==> src/rtl/dmem_arbiter.sv <==
// Two-port data-memory arbiter: ports A (CPU) and B (DMA/debug) share one
// data memory. Each access is IDLE -> SERVE -> DONE. Ties go round-robin by
// default. Define DMEM_ARB_FIXED_PRI_EN to give port A fixed priority on ties.
//
// state | meaning
// IDLE  | waiting for a request; grant and latch the winner's fields
// SERVE | drive the memory from the latched fields, capture read data
// DONE  | pulse ack (and err) to the granted port

module dmem_arbiter #(
    parameter int ADDR_LIMIT = 32
) (
    input  logic        clk,
    input  logic        rst_n,
    input  logic        a_req,
    input  logic        b_req,
    input  logic        a_we,
    input  logic        b_we,
    input  logic [31:0] a_addr,
    input  logic [31:0] b_addr,
    input  logic [31:0] a_wdata,
    input  logic [31:0] b_wdata,
    input  logic        a_as_byte,
    input  logic        b_as_byte,
    input  logic        a_as_unsigned,
    input  logic        b_as_unsigned,
    output logic        a_ack,
    output logic        b_ack,
    output logic        a_err,
    output logic        b_err,
    output logic [31:0] a_rdata,
    output logic [31:0] b_rdata,
    output logic        mem_write_en,
    output logic [31:0] mem_read_addr,
    output logic [31:0] mem_write_addr,
    output logic [31:0] mem_write_data,
    output logic        mem_as_byte,
    output logic        mem_as_unsigned,
    input  logic [31:0] mem_read_data
);

    typedef enum logic [1:0] {IDLE, SERVE, DONE} state_t;

    localparam logic [31:0] BYTE_LIMIT = 32'(ADDR_LIMIT);
    localparam logic [31:0] WORD_LIMIT = 32'(ADDR_LIMIT - 4);

    state_t      state;
    state_t      state_next;

    logic        pick_b;
    logic        any_req;
    logic        sel_we;
    logic        sel_byte;
    logic        sel_uns;
    logic [31:0] sel_addr;
    logic [31:0] sel_wdata;
    logic        range_err;

    logic        grant_b;
    logic        lat_we;
    logic        lat_byte;
    logic        lat_uns;
    logic        lat_err;
    logic [31:0] lat_addr;
    logic [31:0] lat_wdata;

    assign any_req = a_req || b_req;

`ifdef DMEM_ARB_FIXED_PRI_EN
    // Fixed priority: B wins only when A is not requesting.
    always_comb begin
        pick_b = b_req && !a_req;
    end
`else
    // Set when B received the most recent grant; reset to B so A wins the first tie.
    logic last_b;

    // Round-robin: on a tie the port not granted last wins.
    always_comb begin
        pick_b = b_req && (!a_req || !last_b);
    end

    // Last-grant pointer moves only when a grant is actually issued.
    always_ff @(posedge clk or negedge rst_n) begin
        if (!rst_n) begin
            last_b <= 1'b1;
        end else if (state == IDLE && any_req) begin
            last_b <= pick_b;
        end
    end
`endif

    // Mux the winning port's request fields and range-check them before latching.
    always_comb begin
        sel_we    = pick_b ? b_we          : a_we;
        sel_byte  = pick_b ? b_as_byte     : a_as_byte;
        sel_uns   = pick_b ? b_as_unsigned : a_as_unsigned;
        sel_addr  = pick_b ? b_addr        : a_addr;
        sel_wdata = pick_b ? b_wdata       : a_wdata;
        range_err = sel_byte ? (sel_addr >= BYTE_LIMIT) : (sel_addr > WORD_LIMIT);
    end

    // State register.
    always_ff @(posedge clk or negedge rst_n) begin
        if (!rst_n) begin
            state <= IDLE;
        end else begin
            state <= state_next;
        end
    end

    // Next-state and output decode; memory outputs are quiet outside SERVE.
    always_comb begin
        state_next      = state;
        a_ack           = 1'b0;
        b_ack           = 1'b0;
        a_err           = 1'b0;
        b_err           = 1'b0;
        mem_write_en    = 1'b0;
        mem_read_addr   = '0;
        mem_write_addr  = '0;
        mem_write_data  = '0;
        mem_as_byte     = 1'b0;
        mem_as_unsigned = 1'b0;
        case (state)
            IDLE: begin
                if (any_req) state_next = SERVE;
            end
            SERVE: begin
                state_next      = DONE;
                mem_write_en    = lat_we && !lat_err;
                mem_read_addr   = lat_addr;
                mem_write_addr  = lat_addr;
                mem_write_data  = lat_wdata;
                mem_as_byte     = lat_byte;
                mem_as_unsigned = lat_uns;
            end
            DONE: begin
                state_next = IDLE;
                a_ack      = !grant_b;
                b_ack      = grant_b;
                a_err      = !grant_b && lat_err;
                b_err      = grant_b && lat_err;
            end
            default: state_next = IDLE;
        endcase
    end

    // Latch the granted request in IDLE.
    always_ff @(posedge clk or negedge rst_n) begin
        if (!rst_n) begin
            grant_b   <= 1'b0;
            lat_we    <= 1'b0;
            lat_byte  <= 1'b0;
            lat_uns   <= 1'b0;
            lat_err   <= 1'b0;
            lat_addr  <= '0;
            lat_wdata <= '0;
        end else if (state == IDLE && any_req) begin
            grant_b   <= pick_b;
            lat_we    <= sel_we;
            lat_byte  <= sel_byte;
            lat_uns   <= sel_uns;
            lat_err   <= range_err;
            lat_addr  <= sel_addr;
            lat_wdata <= sel_wdata;
        end
    end

    // Capture read data for the granted port at the end of SERVE; out-of-range reads return 0.
    always_ff @(posedge clk or negedge rst_n) begin
        if (!rst_n) begin
            a_rdata <= '0;
            b_rdata <= '0;
        end else if (state == SERVE) begin
            if (grant_b) begin
                b_rdata <= lat_err ? 32'd0 : mem_read_data;
            end else begin
                a_rdata <= lat_err ? 32'd0 : mem_read_data;
            end
        end
    end

endmodule

==> config.mk <==
export PLATFORM = asap7
export DESIGN_NAME = dmem_arbiter
export DESIGN_NICKNAME = d
export VERILOG_FILES = /design/src/rtl/dmem_arbiter.sv
export SDC_FILE = /design/constraint.sdc
export NUM_CORES = 1
export LEC_CHECK = 0
export BUFFER_PORTS_ARGS = -buffer_cell BUFx3_ASAP7_75t_R
export CELL_PAD_IN_SITES_DETAIL_PLACEMENT = 0
export CELL_PAD_IN_SITES_GLOBAL_PLACEMENT = 1
export CORE_MARGIN = 0.75
export CORE_UTILIZATION = 41
export CORNER = BC
export DETAILED_ROUTE_END_ITERATION = 10
export HOLD_SLACK_MARGIN = 2.0
export PLACE_DENSITY_LB_ADDON = 0.25
export REMOVE_ABC_BUFFERS = 1
export SLEW_MARGIN = 5
export SYNTH_ARGS = -nofsm -noshare
export SYNTH_HDL_FRONTEND = slang
export SYNTH_SLANG_ARGS = --single-unit
==> constraint.sdc <==
# times in ps, capacitances in fF
create_clock -name clk -period 400 [get_ports clk]
set_input_delay 0 -clock clk [delete_from_list [all_inputs] [get_ports clk]]
set_output_delay 0 -clock clk [all_outputs]
set_load 5 [all_outputs]
==> results of run 1 <==
[final cells by class]
cell class,instances,area share
Tie cell,136,0.03054
Inverter,141,0.03189
Clock inverter,14,0.01542
Tap cell,120,0.01796
Timing Repair Buffer,960,0.3865
Sequential cell,136,0.2647
Clock buffer,18,0.01819
Multi-Input combinational cell,469,0.2349
[cell families (layout without fill, tap and decap cells)]
group / Yosys count / after routing / share of synthesized area
AOI/OAI and AO/OA: 210 / 210 / 0.2056
buffers and inverters: 226 / 1133 / 0.1157
DFF: 136 / 136 / 0.4687
other: 1 / 136 / 0.0003977
and+or+nand+nor: 259 / 259 / 0.2096
[synthesized netlist by cell type, drive strengths merged (2+ instances only)]
library cell / number
AND2: 34
AND3: 7
AND4: 2
AO21: 66
AO22: 2
AOI21: 68
BUF: 85
DFFASRHQN: 136
INV: 141
NAND2: 69
NOR2: 132
OA211: 68
OAI21: 3
OR4: 7
OR5: 7
[per-stage QoR]
stage                     setup TNS [ps]  hold slack (ps)  area (sq um)  setup slack (ps)  utilization
after floorplan                    -1970           -25.79         109.4            -70.42            -
after global placement                 0            15.24         143.6             172.1       0.5416
after detailed placement               0            15.98         143.6             168.3       0.5416
after CTS                              0           -38.84         170.4             104.5       0.6430
after global routing                   0           -12.98         194.8             90.98       0.7349
final                                  0           -11.29         194.8             103.2       0.7349
[sequential cells by signal, summed over array words and instances (netlist names), 2 cells and up]
register,flops
a_rdata,32
b_rdata,32
lat_addr,32
lat_wdata,32
state,2
[layer usage]
metal / track usage / part of all wire / vias to the layer above
M2: 0.2256 / 0.32 / 6050
M1: - / - / 4532
M3: 0.2166 / 0.51 / 802
M4: 0.06094 / 0.13 / 187
M5: 0.04554 / 0.045 / 2
M7: 0 / 0 / -
M6: 0 / 0 / 0
[worst max path at each step]
stage                    startpoint                  end  cells past startpoint  slack, ps
3_5_place_dp   state[1]$_DFFE_PN0P_  lat_err$_DFFE_PN0P_                      7        168
5_1_grt        state[0]$_DFFE_PN0P_         mem_write_en                      6         91
3_3_place_gp   state[1]$_DFFE_PN0P_  lat_err$_DFFE_PN0P_                      7        172
4_1_cts        state[0]$_DFFE_PN0P_         mem_write_en                      6        104
6_report       state[0]$_DFFE_PN0P_         mem_write_en                      6        103
2_1_floorplan    last_b$_DFFE_PN1P_  lat_err$_DFFE_PN0P_                      5        -70
[power by group]
part / switching (W) / internal [W] / total, W
combinational: 0.000938 / 0.000820 / 0.00176
clock: 0.000259 / 0.000277 / 0.000537
sequential: 0.000142 / 0.000624 / 0.000767
total: 0.00134 / 0.00172 / 0.00306
[timing repair]
item	in CTS	in global routing
setup buffers	0	0
hold buffers	279	334
endpoints found under the hold margin	188	82
setup endpoints to repair	0	0
[tightest hold or removal path: stages]
cell	delay, ps
BUFx3	10
NAND2x1	7
OA211x2	16
BUFx2	13
AOI21x1	5
BUFx2	13
==> impl_metrics.json, run 1 <==
{
  "layout-drive-gt1-share": 0.5870,
  "drt_wl_total_microns": 3318,
  "clockBufferDepth": 2,
  "startpoint_type": "register",
  "io_buffers": 336,
  "power_w": 0.003061,
  "setup_violations": 0,
  "reg2reg_depth": 11,
  "required_ps": 400,
  "max_slew_margin": 0.3256,
  "htreeDepth": 4,
  "ant_nets": 0,
  "yosys.area.top_type": "DFFASRHQNx1",
  "wire_per_inst_microns": 1.664,
  "instances_no_fill": 1994,
  "m4_length_microns": 425,
  "final_cell_mix": "BUFx2, BUFx3, INVx1",
  "min_period_ps": 296.8,
  "design.portCount": 337,
  "nFillCells": 1356,
  "hp-class": "primary input to register",
  "irDropWorstVdd_uv": 6533,
  "antenna_cells": 0,
  "vias": 11573,
  "critPathBufInv": 4,
  "max_cap_violations": 0,
  "crit_path_max_incr_delay_ps": 63,
  "fmax_mhz": 3370,
  "clkLatencyLatePin_ps": 62,
  "grt_pass1_wl_microns": 4612,
  "skew_ps": 3.998,
  "syn_to_final_growth_pct": 77.09,
  "regToRegSetupSlack_ps": 119,
  "end_kind": "output port",
  "synth_seq_area_share": 0.4687,
  "synth.distinct_cells": 25,
  "failed_checks": "hold timing",
  "regArea_sq_um": 51.55,
  "clock-sinks": 136,
  "power.density_nw_per_um2": 15720,
  "rsz0062_at_grt": "false",
  "reg2reg_to": "lat_err$_DFFE_PN0P_",
  "start_util": 0.4150,
  "grtUsageTotal": 0.1109,
  "grt_pass1_vias": 9763,
  "syn_area_sq_um": 110.0,
  "place_inst": 1349,
  "yosys_warnings": 1,
  "multi_input_area_sq_um": 45.75,
  "avgSynthCellArea_sq_um": 0.1322,
  "clkTransAtPathRegs_ps": 13,
  "dr.pass1.iters": 6,
  "cts_root_buffer": "BUFx4",
  "path_class": "register to output port",
  "dieArea_sq_um": 319.7,
  "place.gp.congestion": 0.5707,
  "drc_errors": 0,
  "nNetsFinal": 2031,
  "power_leakage_nw": 108.8,
  "path_cells": "INVx1 > NAND2x2 > BUFx3 > INVx1 > AND3x1 > BUFx3",
  "min_from": "a_as_unsigned",
  "wl_m2_microns": 1063,
  "die_x_microns": 17.88,
  "grt_overflow": 0,
  "synthTopCellsByArea": "DFFASRHQNx1, NOR2x1, AOI21x1, OA211x2, INVx1",
  "finalHoldViolations": 17,
  "crit_slowest_cell": "NAND2x2",
  "whs_ps": -11.29,
  "crit_fanout": 32,
  "finalCritPeriodShare": 0.7419,
  "grt_max_degree": 71,
  "cts_tree": "done",
  "cp.arrival_ps": 297,
  "ys_seq_elements": 136,
  "final_common_cell": "BUFx2",
  "coreArea_sq_um": 265.1,
  "critPathTopFamily": "buffers and inverters",
  "m3WireLength_microns": 1681,
  "r2r_start": "state[1]$_DFFE_PN0P_",
  "cts_buffers": 17,
  "avgViaCountPerCell": 5.804,
  "min_to": "lat_uns$_DFFE_PN0P_",
  "slew_violations": 0,
  "status": "complete, but fails checks",
  "hpwl_microns": 1952,
  "syn-instance-count": 832,
  "postSynth.asyncResetShare": 1.000,
  "die_h_microns": 17.88,
  "ys.flop_type": "DFFASRHQNx1",
  "drt-initial-drc-count": 205,
  "placement_rows": 60,
  "ctsResizeCount": 0,
  "tightestPinTransition_ps": 215.8,
  "holdPathStages": 6,
  "yosys.area.top_type_share": 0.4687
}
No activity file was read; power rests on OpenSTA's default activity.
==> run 2: changes to the inputs <==
ABC_AREA = 1   (was not set)
CORE_UTILIZATION = 38   (was 41)
clock period = 290 ps   (was 400 ps; I/O delays follow)
==> run 2 against run 1 <==
  * The run now ends clean
  * Routed wire length is 1.0% lower
  * Final cell count is 1.2% higher
  * Sequential power is 23% higher
  * Largest cell class unchanged
  * Worst hold slack better by 13 ps
  * Synthesized area is 0.77% higher
  * Sequential share of layout area is 0.55 points higher
  * Non-clock buffer count is 42 lower
  * Power is 34% higher
  * Clock power is 32% higher
  * Die area is 8.0% higher
  * Via count is 0.71% higher
  * Synthesized cell count is 8.2% higher
==> impl_metrics.json, run 2 <==
{
  "synthTopCellsByCount": "INVx1, AO21x1, DFFASRHQNx1",
  "crit_fanout": 66,
  "layout-drive-gt1-share": 0.5235,
  "grt_pass1_vias": 10192,
  "crit_slowest_cell": "DFFASRHQNx1",
  "max_cap_violations": 0,
  "wl_m2_microns": 1148,
  "final_common_cell": "BUFx2",
  "m3WireLength_microns": 1628,
  "crit_path_max_incr_delay_ps": 58,
  "critPathTopFamily": "buffers and inverters",
  "setup_violations": 0,
  "placement_rows": 63,
  "ant_nets": 0,
  "finalHoldViolations": 0,
  "dieArea_sq_um": 345.1,
  "synth_seq_area_share": 0.4651,
  "syn-instance-count": 900,
  "skew_ps": 3.359,
  "design.portCount": 337,
  "required_ps": 290,
  "io_buffers": 336,
  "place.gp.congestion": 0.5378,
  "antenna_cells": 0,
  "coreArea_sq_um": 290.3,
  "irDropWorstVdd_uv": 6920,
  "cp.arrival_ps": 269,
  "synth.most_common_cell": "INVx1",
  "power.density_nw_per_um2": 21450,
  "slew_violations": 0,
  "drt_wl_total_microns": 3284,
  "nFillCells": 1564,
  "clkLatencyLatePin_ps": 61,
  "path_class": "register to output port",
  "clock-sinks": 136,
  "power_leakage_nw": 108.9,
  "min_period_ps": 268.8,
  "hpwl_microns": 2029,
  "dr.pass1.iters": 3,
  "hp-class": "primary input to asynchronous set/reset pin",
  "startpoint_type": "register",
  "start_util": 0.3819,
  "avgViaCountPerCell": 5.778,
  "path_common_cell": "BUFx3",
  "clkTransAtPathRegs_ps": 13,
  "cts_root_buffer": "BUFx4",
  "cts_tree": "done",
  "regArea_sq_um": 51.55,
  "status": "complete, no violations",
  "grt_overflow": 0,
  "synth.distinct_cells": 19,
  "fin_setup_tns_ps": 0,
  "path_cells": "INVx1 > BUFx3 > AND3x1 > BUFx3",
  "vias": 11655,
  "drt-initial-drc-count": 232,
  "grtUsageTotal": 0.1082,
  "fmax_mhz": 3721,
  "syn_area_sq_um": 110.8,
  "clockBufferDepth": 2,
  "multi_input_area_sq_um": 44.06,
  "fin_util": 0.6575,
  "final_cell_mix": "BUFx2, BUFx3, INVx1",
  "syn_to_final_growth_pct": 72.19,
  "synthTopCellsByArea": "DFFASRHQNx1, AO21x1, AND3x1, INVx1, NAND2x1",
  "m4_length_microns": 374,
  "wire_per_inst_microns": 1.628,
  "critPathBufInv": 3,
  "yosys.area.top_type_share": 0.4651,
  "cts_buffers": 17,
  "grt_pass1_wl_microns": 4810,
  "nNetsFinal": 2048,
  "rsz0062_at_grt": "false",
  "yosys_warnings": 1,
  "max_slew_margin": 0.4362,
  "tightestPinTransition_ps": 180.4,
  "finalCritPeriodShare": 0.9268,
  "ys.flop_type": "DFFASRHQNx1",
  "ys_seq_elements": 136,
  "die_h_microns": 18.58,
  "grt_max_degree": 73,
  "htreeDepth": 4,
  "avgSynthCellArea_sq_um": 0.1232,
  "end_kind": "output port",
  "postSynth.asyncResetShare": 1.000,
  "drc_errors": 0,
  "power_w": 0.004094,
  "die_x_microns": 18.58,
  "yosys.area.top_type": "DFFASRHQNx1"
}
==> run 2: repair_timing <==
action | in CTS | in global routing
setup endpoints to repair | 0 | 0
hold endpoints to repair | 184 | 70
gates resized for setup | 0 | 0
hold buffers | 294 | 270
setup buffers | 0 | 0
==> run 2: through the flow <==
stage | hold slack, ps | area [sq um] | worst slack, ps | std cells
detailed placement | 20.80 | 144.5 | 63.84 | 1421
CTS | -37.83 | 171.2 | 28.32 | 1747
global placement | 20.19 | 144.5 | 65.83 | 1421
floorplan | -25.79 | 109.4 | -175.0 | 941
finish | 1.558 | 190.9 | 21.23 | 2017
global route | 3.664 | 190.9 | 12.15 | 2017
==> run 2: worst paths after layout <==
| kind | slack [ps] | to | start | cells past startpoint |
|---|---|---|---|---|
| min in group clk | 4 | lat_addr[9]$_DFFE_PN0P_ | a_addr[9] | 7 |
| max in group asynchronous | 197 | last_b$_DFFE_PN1P_ | rst_n | 5 |
| hold reg to reg | 48 | lat_addr[25]$_DFFE_PN0P_ | lat_addr[25]$_DFFE_PN0P_ | 2 |
| setup / recovery | 21 | mem_read_addr[19] | state[0]$_DFFE_PN0P_ | 4 |
| setup reg to reg | 25 | lat_err$_DFFE_PN0P_ | last_b$_DFFE_PN1P_ | 13 |
| hold / removal | 2 | a_rdata[30]$_DFFE_PN0P_ | rst_n | 6 |
==> run 2: per-layer routing <==
metal | GRT usage | vias up | part of all wire
M6 | 0 | 0 | 0
M5 | 0.03481 | 0 | 0.040
M3 | 0.2186 | 827 | 0.50
M2 | 0.2370 | 6027 | 0.35
M4 | 0.04074 | 185 | 0.11
M7 | 0 | - | 0
M1 | - | 4616 | -
==> run 2: power by group <==
part	switching [W]	leakage, nW	internal [W]	total (W)
Sequential	0.0000854	14.9	0.000855	0.000940
Combinational	0.00127	89.6	0.00118	0.00244
Clock	0.000325	4.38	0.000384	0.000709
==> run 2: cell families (layout without fill, tap and decap cells) <==
family / Yosys count / count (layout) / synth area share
AND/OR/NAND/NOR: 269 / 269 / 0.2153
other: 1 / 136 / 0.0003946
AO/OA/AOI/OAI: 221 / 221 / 0.1822
buffers and inverters: 273 / 1129 / 0.1369
flip-flops: 136 / 136 / 0.4651
==> run 2: final cells by class <==
cell class / instances / area share
flip-flops and latches: 136 / 0.2701
clock buffers: 20 / 0.01963
repair buffers: 918 / 0.3798
well taps: 126 / 0.01925
tie cells: 136 / 0.03117
inverters: 179 / 0.04110
clock inverters: 12 / 0.008021
multi-input cells: 490 / 0.2309
==> run 2: worst min-delay path, stage by stage <==
cell,delay [ps]
BUFx2,10
BUFx2,11
BUFx2,12
BUFx3,11
BUFx2,18
BUFx6f,24
==> run 3: changes to the inputs <==
CORE_MARGIN = 1   (was 0.75)
MAX_ROUTING_LAYER = M5   (was not set)
PLACE_DENSITY_LB_ADDON = 0.05   (was 0.25)
==> run 3 against run 2 <==
  * First-iteration DRC count fell by 18%
  * Die area increased by 5.5%
  * Power grew 1.2%
  * Clock-buffer cell count stayed put
  * Largest cell class unchanged
==> impl_metrics.json, run 3 (synthesis results as in run 2) <==
{
  "irDropWorstVdd_uv": 8188,
  "syn_to_final_growth_pct": 72.97,
  "reg2reg_to": "lat_err$_DFFE_PN0P_",
  "grt_pass1_wl_microns": 4976,
  "reg2reg_depth": 13,
  "place_ws_ps": 78.20,
  "die_h_microns": 19.08,
  "m3WireLength_microns": 1662,
  "grt_pass1_vias": 10166,
  "avgViaCountPerCell": 5.795,
  "startpoint_type": "register",
  "wl_m2_microns": 1230,
  "ant_nets": 0,
  "wire_per_inst_microns": 1.708,
  "tightestPinTransition_ps": 141.2,
  "clkTransAtPathRegs_ps": 15,
  "finalHoldViolations": 0,
  "setup_violations": 0,
  "drc_errors": 0,
  "power_leakage_nw": 109.3,
  "fin_ws_ps": 17.78,
  "hp-class": "primary input to asynchronous set/reset pin",
  "power.density_nw_per_um2": 21600,
  "drt_wl_total_microns": 3442,
  "cp.arrival_ps": 272,
  "m4_length_microns": 350,
  "drt-initial-drc-count": 190,
  "skew_ps": 3.987,
  "cts_tree": "done",
  "fin_util": 0.6733,
  "cts_root_buffer": "BUFx4",
  "hpwl_microns": 2174,
  "max_cap_violations": 0,
  "min_period_ps": 272.2,
  "nNetsFinal": 2048,
  "power_w": 0.004141,
  "finalCritPeriodShare": 0.9387,
  "r2r_start": "last_b$_DFFE_PN1P_",
  "placement_rows": 62,
  "clkLatencyLatePin_ps": 63,
  "final_common_cell": "BUFx2",
  "place.gp.congestion": 0.5879,
  "cts_buffers": 17,
  "max_slew_margin": 0.5588,
  "rsz0062_at_grt": "false",
  "coreArea_sq_um": 284.7,
  "crit_fanout": 66,
  "clock-sinks": 136,
  "final_cell_mix": "BUFx2, BUFx3, INVx1",
  "fmax_mhz": 3674,
  "grtUsageTotal": 0.1393,
  "vias": 11676,
  "dr.pass1.iters": 4,
  "cts_setup_buffers": 0,
  "grt_overflow": 0,
  "io_buffers": 336,
  "required_ps": 290,
  "design.portCount": 337,
  "clockBufferDepth": 2,
  "ctsResizeCount": 0,
  "layout-drive-gt1-share": 0.5235,
  "maxUsedRoutingLayer": "M5",
  "die_x_microns": 19.08,
  "htreeDepth": 4,
  "dieArea_sq_um": 364.0,
  "status": "complete, no violations",
  "slew_violations": 0,
  "antenna_cells": 0,
  "regToRegSetupSlack_ps": 35,
  "start_util": 0.3892,
  "grt_max_degree": 67,
  "end_kind": "output port",
  "path_class": "register to output port"
}
-- run 3: repair_timing --
action	in CTS	in global routing
hold endpoints to repair	214	71
setup endpoints to repair	0	0
hold buffers	293	270
-- run 3: cell type report --
cell class                      count  area (sq um)
Timing Repair Buffer              918         72.56
Multi-Input combinational cell    490         44.06
Clock buffer                       20         3.849
Sequential cell                   136         51.55
Clock inverter                     12         2.274
Inverter                          179         7.844
Tie cell                          136         5.949
Tap cell                          124         3.616
Fill cell                        1589         93.04
-- run 3: critical path: stages (launching register included) --
cell	delay, ps
DFFASRHQNx1	58
INVx1	18
BUFx3	57
AND3x1	38
BUFx3	21
-- run 3: worst max-delay path by stage --
stage	from	to	slack, ps
finish	state[0]$_DFFE_PN0P_	mem_read_addr[2]	18
global route	state[0]$_DFFE_PN0P_	mem_read_addr[2]	13
CTS	state[0]$_DFFE_PN0P_	mem_write_addr[2]	24
detailed placement	last_b$_DFFE_PN1P_	lat_err$_DFFE_PN0P_	78
global placement	last_b$_DFFE_PN1P_	lat_err$_DFFE_PN0P_	79
floorplan	state[1]$_DFFE_PN0P_	lat_uns$_DFFE_PN0P_	-175
-- run 3: through the flow --
step / area (sq um) / instances / setup TNS [ps] / hold WS, ps
2_1_floorplan: 109.4 / 941 / -16261 / -25.79
3_3_place_gp: 144.5 / 1420 / 0 / 12.74
3_5_place_dp: 144.5 / 1420 / 0 / 13.32
4_1_cts: 172.0 / 1745 / 0 / -39.50
5_1_grt: 191.7 / 2015 / 0 / 2.655
6_report: 191.7 / 2015 / 0 / 1.702
-- run 3: layer usage --
layer  GRT usage  vias up
M4       0.04249      199
M3        0.2077      747
M7             -        -
M5       0.04634        0
M2        0.2297     6114
M1             -     4616
M6             -        0
-- run 3: power breakdown --
part / switching, W / internal, W / leakage [nW]
Combinational: 0.00128 / 0.00119 / 89.8
Sequential: 0.0000860 / 0.000854 / 14.9
Clock: 0.000338 / 0.000400 / 4.61
